===== config.mk =====
export PLATFORM = ihp-sg13g2
export DESIGN_NAME = fb_write_scheduler
export DESIGN_NICKNAME = d
export VERILOG_FILES = /design/src/rtl/fb_write_scheduler.sv
export SDC_FILE = /design/constraint.sdc
export NUM_CORES = 1
export LEC_CHECK = 0
export BUFFER_PORTS_ARGS = -buffer_cell sg13g2_buf_2
export CAP_MARGIN = 20
export CORE_MARGIN = 20
export CORE_UTILIZATION = 35
export CTS_CLUSTER_DIAMETER = 100
export CTS_CLUSTER_SIZE = 4
export DETAILED_ROUTE_END_ITERATION = 6
export REMOVE_ABC_BUFFERS = 1
export SYNTH_ARGS = -nofsm -noshare
export SYNTH_HDL_FRONTEND = slang
export SYNTH_SLANG_ARGS = --single-unit

===== constraint.sdc =====
create_clock -name clk -period 2.4 [get_ports clk]
set_clock_uncertainty 0.1 [all_clocks]
set_input_delay 0.36 -clock clk [delete_from_list [all_inputs] [get_ports clk]]
set_output_delay 0.36 -clock clk [all_outputs]
set_load 0.02 [all_outputs]

===== src/rtl/fb_write_scheduler.sv =====
// Arbitrates the single framebuffer write port between a raster clear engine and a draw requester.
// Latency 1 (draw accept -> fb_we); output slot stalls on !fb_ready and draw_ready drops while it is full.
// Clear sweeps x first then y with a colour latched at request; clear_done pulses after the last clear write is taken.
module fb_write_scheduler #(
    parameter int WIDTH   = 11,
    parameter int HACTIVE = 1280,
    parameter int VACTIVE = 640,
    parameter int COLOR_W = 24
) (
    input  logic               clk,
    input  logic               reset,
    input  logic               clear_req,
    input  logic [COLOR_W-1:0] clear_color,
    output logic               clear_busy,
    output logic               clear_done,
    input  logic               draw_valid,
    input  logic [WIDTH-1:0]   draw_x,
    input  logic [WIDTH-1:0]   draw_y,
    input  logic [COLOR_W-1:0] draw_color,
    output logic               draw_ready,
    output logic               fb_we,
    output logic [WIDTH-1:0]   fb_x,
    output logic [WIDTH-1:0]   fb_y,
    output logic [COLOR_W-1:0] fb_color,
    input  logic               fb_ready
);

    typedef enum logic [1:0] {
        ST_IDLE  = 2'd0,
        ST_CLEAR = 2'd1,
        ST_DRAIN = 2'd2
    } state_t;

    localparam logic [WIDTH-1:0] X_LAST = WIDTH'(HACTIVE - 1);
    localparam logic [WIDTH-1:0] Y_LAST = WIDTH'(VACTIVE - 1);

    state_t             state_q, state_d;
    logic [WIDTH-1:0]   cx_q, cx_d;
    logic [WIDTH-1:0]   cy_q, cy_d;
    logic [COLOR_W-1:0] color_q, color_d;
    logic               we_q, we_d;
    logic [WIDTH-1:0]   x_q, x_d;
    logic [WIDTH-1:0]   y_q, y_d;
    logic [COLOR_W-1:0] c_q, c_d;
    logic               done_q, done_d;
    logic               slot_free;

    assign slot_free  = !we_q || fb_ready;
    assign draw_ready = (state_q == ST_IDLE) && !clear_req && slot_free;
    assign clear_busy = (state_q != ST_IDLE);
    assign clear_done = done_q;
    assign fb_we      = we_q;
    assign fb_x       = x_q;
    assign fb_y       = y_q;
    assign fb_color   = c_q;

    always_comb begin
        state_d = state_q;
        cx_d    = cx_q;
        cy_d    = cy_q;
        color_d = color_q;
        we_d    = we_q;
        x_d     = x_q;
        y_d     = y_q;
        c_d     = c_q;
        done_d  = 1'b0;

        // A drained slot empties unless something below reloads it this cycle.
        if (slot_free) begin
            we_d = 1'b0;
        end

        case (state_q)
            ST_IDLE: begin
                if (clear_req) begin
                    state_d = ST_CLEAR;
                    color_d = clear_color;
                    cx_d    = '0;
                    cy_d    = '0;
                end else if (draw_valid && slot_free) begin
                    we_d = 1'b1;
                    x_d  = draw_x;
                    y_d  = draw_y;
                    c_d  = draw_color;
                end
            end
            ST_CLEAR: begin
                if (slot_free) begin
                    we_d = 1'b1;
                    x_d  = cx_q;
                    y_d  = cy_q;
                    c_d  = color_q;
                    if (cx_q == X_LAST) begin
                        cx_d = '0;
                        if (cy_q == Y_LAST) begin
                            cy_d    = '0;
                            state_d = ST_DRAIN;
                        end else begin
                            cy_d = cy_q + WIDTH'(1);
                        end
                    end else begin
                        cx_d = cx_q + WIDTH'(1);
                    end
                end
            end
            ST_DRAIN: begin
                if (we_q && fb_ready) begin
                    state_d = ST_IDLE;
                    done_d  = 1'b1;
                end
            end
            default: begin
                state_d = ST_IDLE;
            end
        endcase
    end

    always_ff @(posedge clk or negedge reset) begin
        if (!reset) begin
            state_q <= ST_IDLE;
            cx_q    <= '0;
            cy_q    <= '0;
            color_q <= '0;
            we_q    <= 1'b0;
            x_q     <= '0;
            y_q     <= '0;
            c_q     <= '0;
            done_q  <= 1'b0;
        end else begin
            state_q <= state_d;
            cx_q    <= cx_d;
            cy_q    <= cy_d;
            color_q <= color_d;
            we_q    <= we_d;
            x_q     <= x_d;
            y_q     <= y_d;
            c_q     <= c_d;
            done_q  <= done_d;
        end
    end

endmodule

Word-level counts from Yosys, hierarchy flattened
Cells that the tools add are included.
{ "word_totals": {"reg_bits": 96, "elab_cells": 70, "in_bits": 75} }
{ "classes": {"eq_ne": 11, "addsub": 2, "reduce_logical": 15, "muxes": 33} }
{ "op_table": {"columns": ["op", "count"], "rows": [
  ["$mux W11", 12],
  ["$pmux W11 S2", 4],
  ["$mux W24", 3],
  ["$pmux W24 S2", 1],
  ["$add A11 B1 Y11 const B", 2],
  ["$ne A2 B2 Y1 const B", 6],
  ["$eq A11 B10 Y1 const B", 1],
  ["$eq A11 B11 Y1 const B", 1],
  ["$mux W2", 5],
  ["$reduce_and A4 Y1", 2],
  ["$mux W1", 6],
  ["$pmux W2 S3", 1],
  ["$reduce_and A5 Y1", 1],
  ["$logic_and A1 B1 Y1", 4],
  ["$reduce_bool A2 Y1", 2],
  ["$reduce_and A3 Y1", 1],
  ["$eq A2 B1 Y1 const B", 1],
  ["$eq A2 B2 Y1 const B", 1],
  ["$logic_not A1 Y1", 2],
  ["$logic_not A2 Y1", 1],
  ["$ne A2 B1 Y1 const B", 1],
  ["$pmux W1 S2", 1],
  ["$reduce_and A2 Y1", 1],
  ["$logic_or A1 B1 Y1", 1]
]} }

Depth between registers and ports, before layout
Gate-level depths: netlist (run 1).
{ "depth": {"word_depth": 6, "ltp_mapped": 9} }

Least setup slack after synthesis (run 1)
Ideal clock, no wire load.
{ "synth_path": {"path_kind": "input port to flip-flop", "startpoint": "input fb_ready", "endpoint": "register c_q[22], in the netlist fb_color[22]", "setup_slack_ns": 1.068, "cell_stages": 6, "required_time_ns": 2.178, "setup_time_ns": 0.122, "n_path_buf": 3, "t_arrival_ns": 1.110, "path_cell_list": "nor2b_1 -> or3_1 -> buf_1 -> buf_4 -> buf_2 -> mux2_1"} }
{ "synth_via": {"elab_chain_len": 4, "elab_cells_between_ends": 5, "classes_between": "eq/ne: 2; reduce/logical: 3"} }
{ "synth_lines": {"columns": ["item", "line_no", "text"], "rows": [
  ["start, declared", "25", "input logic fb_ready"],
  ["$logic_or A1 B1 Y1 *", "48", "assign slot_free = !we_q || fb_ready;"],
  ["$logic_and A1 B1 Y1", "80", "end else if (draw_valid && slot_free) begin"],
  ["$ne A2 B1 Y1 (no line)", null, null],
  ["$reduce_and A4 Y1 (no line) *", null, null],
  ["end signal, assigned", "127", "c_q <= '0;"],
  ["end signal, assigned", "137", "c_q <= c_d;"],
  ["end, declared", "44", "logic [COLOR_W-1:0] c_q, c_d;"]
]} }
Mark *: on every way between the ends. The rest lies on a longest branch, timed or not.
A chain may end at the register's enable or synchronous reset.

Worst setup path in the final report (run 1)
{ "layout_path": {"startpoint": "register cx_q[0]", "endpoint": "register cy_q[10]"} }
{ "layout_via": {"elab_chain_len": 3} }
{ "layout_lines": {"columns": ["item", "line_no", "text"], "rows": [
  ["start, declared", "38", "logic [WIDTH-1:0] cx_q, cx_d;"],
  ["start signal, assigned", "121", "cx_q <= '0;"],
  ["start signal, assigned", "131", "cx_q <= cx_d;"],
  ["$eq A11 B11 Y1", "93", "if (cx_q == X_LAST) begin"],
  ["$ne A2 B2 Y1 (no line)", null, null],
  ["$reduce_and A4 Y1 (no line)", null, null],
  ["end signal, assigned", "132", "cy_q <= cy_d;"],
  ["end, declared", "39", "logic [WIDTH-1:0] cy_q, cy_d;"]
]} }
No other way between the ends.

==> flow_summary.ini, run 1 <==
[floorplanning]
die_area_um2 = 38100
n_tap_cell = 0
core-area_um2 = 23400
rows = 40
die_h_um = 195
start_util_pct = 36.1
dieWidth_um = 195
num_io_pins = 125

[pwr]
ir_worst_vdd_mv = 4.30
static-leakage-power_nw = 894
cellPowerDensity_nw_per_um2 = 414

[placement]
place.gp.congestion = 0.557
dp_cells = 515
hpwl_mm = 13.5
portBuffers = 124
placed_area_um2 = 9480

[timing]
finalSetupViolCount = 0
drv_fanout = 1
tightest_slew_ps = 426
rsz0062_at_grt = false
slew_headroom_pct = 83.0
holdWs_ps = 153
maxSlewViolCount = 0
final.min_clock_period_ps = 1740
hold_viol = 0
max_clock_freq_mhz = 574
post-route-period-util_pct = 72.6

[synth]
ys_warn_count = 1
avgSynthCellArea_um2 = 21.8
synth.distinct_cells = 30
synth_top_area_cell = dfrbpq_1
yosysSeqAreaShare_pct = 55.8
ys_top_cells_by_area = dfrbpq_1 56%, mux2_1 23%, o21ai_1 3.7%
ys_top_cells_by_count = 109 x mux2_1, 96 x dfrbpq_1, 34 x o21ai_1
ys.flop_type = dfrbpq_1
synth_area_um2 = 8430
synth_top_area_share_pct = 55.8
ys_ff_latch = 96
syn-instance-count = 386
synth.most_common_cell = mux2_1

[routing]
routedWlPerCell_um = 32.1
ant_nets = 0
routed_wl_mm = 17.1
viasPerCell = 6.23
num_vias = 3313
dr.pass1.iters = 4
remaining_drc_errors = 0
drt_iter0_drc = 127

[cts]
cts-root-buf = buf_8
cts_htree_levels = 4
clock_latency_ps = 300
cts_buffer_depth = 2
numCtsBuffers = 17
ctsResizeCount = 0
cts_tree = built
ctsHoldBuffers = 0
cts.sinks = 96
postCtsSetupBuffers = 0
cts.clk_slew.worst_paths_ps = 30

[cells_and_area]
final_cells = 532
area_growth_pct = 21.3
n_antenna_cell = 0
drive_above_1_share_pct = 28.8
final_area_um2 = 10200
nets = 609
final_util_pct = 43.8

[grt]
grt_pass1_vias = 3552
grt_max_degree = 17
grt_pass1_wl_mm = 26.0
antenna_found_initial = 0
grt.overflow.total = 0
grt_use_total_pct = 6.08

[min_path]
holdPathEnd = color_q[0]
min_from = clear_color[0]
hold_path_depth = 2
hold_class = input port to flop

[worst_setup_path]
r2r-start = cx_q[0]
worst_path_max_delay_cell = nand4_1
rr_endpoint = cy_q[10]
cp_cell_sequence = nand4_1 > nor4_2 > o21ai_1 > buf_1 > o21ai_1 > nand2b_1
cp-end-kind = flop
critPathMaxStageDelay_ps = 330
path_max_fanout = 8
r2r_slack_ps = 660
startpoint_type = flop
cp.arrival_ps = 1820
cpMostUsedCell = o21ai_1
critical_path_required_ps = 2480
worst_r2r_path_depth = 6
crit_type = flop to flop

[flow_run]
cap_violations = 0

[status]
status = finished with violations
violations = max-fanout violations
[report_power, final]
group | internal (mW) | switching [mW]
Combinational | 0.195 | 0.167
Clock | 0.997 | 0.470
Sequential | 2.34 | 0.0641
[routing by layer]
| layer | wire length [um] | GRT usage [%] | up-vias | share of wire, % |
|---|---|---|---|---|
| Metal1 | - | - | 1728 | - |
| Metal2 | 9090 | 14.6 | 1548 | 53 |
| Metal3 | 7870 | 10.2 | 35 | 46 |
| Metal4 | 96 | 0 | 2 | 0.56 |
| Metal5 | 7 | 0 | - | 0.041 |
[metrics by stage]
stage	TNS [ps]	power (mW)	worst slack, ps
4_1_cts	0	4.27	687
3_3_place_gp	0	2.78	750
3_5_place_dp	0	2.79	680
6_report	0	4.23	658
5_1_grt	0	4.37	550
2_1_floorplan	-2630	2.61	-316
[sequential cells by signal, indices dropped and copies added, names as in the netlist]
signal      flops
cx_q           11
fb_color       24
state_q         2
fb_we           1
fb_y           11
fb_x           11
cy_q           11
clear_done      1
color_q        24
[placed cells by master, fill, tap and decap left out, types with 3 or more instances in the layout]
master	Yosys	routed
buf_2	10	130
mux2_1	109	109
dfrbpq_1	96	96
o21ai_1	34	34
buf_1	11	29
nand2_1	19	19
buf_16	1	16
a21oi_1	14	14
nand3_1	12	12
nor2_1	9	9
nand2b_1	8	8
nor3_1	6	6
inv_1	6	6
and2_1	6	6
or2_1	5	5
or3_1	5	5
nand4_1	5	5
nor2b_1	4	4
nand3b_1	3	3
nor2_2	3	3
a21o_1	3	3
[worst max-delay path by stage]
stage               cells past startpoint        to       start  slack, ps
floorplan                               4   cy_q[6]  state_q[0]       -320
global placement                        6  cy_q[10]     cx_q[0]        750
detailed placement                      6  cy_q[10]     cx_q[0]        680
CTS                                     6  cy_q[10]     cx_q[0]        690
global route                            6   cy_q[3]     cx_q[0]        550
finish                                  6  cy_q[10]     cx_q[0]        660
[final cells by class]
cell class / instances / area [um^2]
repair buffers: 160 / 1410
fillers: 1364 / 13100
inverters: 6 / 32.7
clock buffers: 17 / 749
flip-flops and latches: 96 / 4700
multi-input cells: 253 / 3330
[logic make-up after synthesis]
family	count (synthesis)	synth area share, %
AOI/OAI and AO/OA	52	5.75
xor gates and xnor gates	1	0.172
buffers and inverters	37	4.71
DFF	96	55.8
muxes	109	23.5
and+or+nand+nor	91	10.1
[worst max-delay path, delay by kind of cell, from the launching register on]
kind	cells	cell delay [ps]
buf+inv	1	200
flops	1	260
compound gates	2	410
simple gates	3	660
(Power assumes the default switching activity.)
==> run 2: changes to the inputs <==
==> constraint.sdc (replaced) <==
create_clock -name clk -period 1.72 [get_ports clk]
set_clock_uncertainty 0.1 [all_clocks]
set_input_delay 0.258 -clock clk [delete_from_list [all_inputs] [get_ports clk]]
set_output_delay 0.258 -clock clk [all_outputs]
set_load 0.02 [all_outputs]
==> run 2 against run 1 <==
  * The run still ends with max-fanout violations unresolved
  * Final cell count grew 1.3%
  * Combinational power rose by 42%
  * Cell area is 0.82% higher
==> flow_summary.ini, run 2 (same netlist as run 1, synthesis figures left out) <==
[status]
status = finished with violations
violations = max-fanout violations

[min_path]
min_from = clear_color[10]
hold_path_depth = 2
holdPathEnd = color_q[10]
hold_class = input port to flop

[timing]
holdWs_ps = 55.3
slew_headroom_pct = 86.2
finalSetupViolCount = 0
drv_fanout = 1
tightest_slew_ps = 346
rsz0062_at_grt = false
post-route-period-util_pct = 86.5
maxSlewViolCount = 0
final.min_clock_period_ps = 1490
max_clock_freq_mhz = 672
hold_viol = 0

[placement]
place.gp.congestion = 0.552
portBuffers = 124
hpwl_mm = 13.5
dp_cells = 522

[grt]
grt.overflow.total = 0
grt_use_total_pct = 5.93
antenna_found_initial = 0
grt_pass1_wl_mm = 25.5
grt_pass1_vias = 3627
grt_max_degree = 17

[pwr]
swShare_pct = 16.6
p_int_mw = 4.93
seqPwrFrac_pct = 56.7
cellPowerDensity_nw_per_um2 = 573
static-leakage-power_nw = 885
power_frac_comb_pct = 8.7
ir_worst_vdd_mv = 10.4
net-switching-power_mw = 0.978
clock_power_share_pct = 34.6

[cts]
ctsHoldBuffers = 0
clock_latency_ps = 290
numCtsBuffers = 17
cts.clk_slew.worst_paths_ps = 30
cts_tree = built
postCtsSetupBuffers = 0
cts-root-buf = buf_8
cts.sinks = 96
ctsResizeCount = 0
cts_buffer_depth = 2
cts_htree_levels = 4

[worst_setup_path]
worst_r2r_path_depth = 6
cp-end-kind = flop
path_max_fanout = 8
startpoint_type = flop
cp.arrival_ps = 1560
r2r-start = cx_q[0]
rr_endpoint = cy_q[5]
critical_path_required_ps = 1800
crit_type = flop to flop
r2r_slack_ps = 230

[floorplanning]
start_util_pct = 36.1
dieWidth_um = 195
die_area_um2 = 38100
core-area_um2 = 23400
rows = 40
num_io_pins = 125
n_tap_cell = 0
die_h_um = 195

[routing]
drt_iter0_drc = 103
routed_wl_mm = 16.9
dr.pass1.iters = 4
remaining_drc_errors = 0
ant_nets = 0
routedWlPerCell_um = 31.3
num_vias = 3287
viasPerCell = 6.10

[cells_and_area]
n_antenna_cell = 0
area_growth_pct = 22.3
final_cells = 539
drive_above_1_share_pct = 28.8
nets = 616
layout_commonest_cell = buf_2
final_cell_mix = 130 x buf_2, 109 x mux2_1, 96 x dfrbpq_1, 34 x o21ai_1, 34 x buf_1

[flow_run]
cap_violations = 0
[run 2: cell count changes in the layout (fill, tap and decap cells not counted), sizes merged]
cell / delta
buf: +7
[run 2: routing by layer]
metal	vias to the layer above	wire length, um	track usage, %
Metal5	-	0	0
Metal2	1515	8800	14.0
Metal3	26	7960	10.1
Metal4	0	136	0
Metal1	1746	-	-
[run 2: stage by stage]
step / util [%] / setup TNS, ps / instance area (um^2) / power [mW] / worst slack (ps)
floorplan: - / -31550 / 8070 / 3.64 / -996
global placement: 40.9 / 0 / 9560 / 3.89 / 315
detailed placement: 40.9 / 0 / 9560 / 3.90 / 252
CTS: 44.1 / 0 / 10300 / 5.96 / 238
global route: 44.1 / 0 / 10300 / 6.09 / 127
finish: 44.1 / 0 / 10300 / 5.91 / 232
[run 2: final cells by class]
| cell class | count | area, um^2 |
|---|---|---|
| fillers | 1380 | 13100 |
| flip-flops and latches | 96 | 4700 |
| multi-input cells | 253 | 3330 |
| repair buffers | 167 | 1500 |
| clock buffers | 17 | 749 |
| inverters | 6 | 32.7 |
[run 2: worst max-delay path, cell delays in order (launching register included)]
cell and delay (ps):
dfrbpq_1 270, nand4_1 220, nor4_2 240, o21ai_1 110, buf_1 160, nor3_2 100
mux2_1 180
[run 2: worst max path at each step]
stage	slack, ps	from	cells past startpoint	to
after floorplan	-1000	state_q[0]	4	cy_q[6]
after global placement	320	fb_ready	6	fb_x[1]
after detailed placement	250	cx_q[0]	6	cy_q[5]
after CTS	240	cx_q[0]	6	cy_q[5]
after global routing	130	cx_q[0]	6	cy_q[5]
final	230	cx_q[0]	6	cy_q[5]
[run 2: power groups by stage]
stage	logic, mW	registers (mW)	clock network (mW)
6_report	0.515	3.35	2.04
5_1_grt	0.558	3.37	2.16
4_1_cts	0.528	3.35	2.08
3_5_place_dp	0.523	3.38	0
3_3_place_gp	0.520	3.37	0
2_1_floorplan	0.209	3.43	0
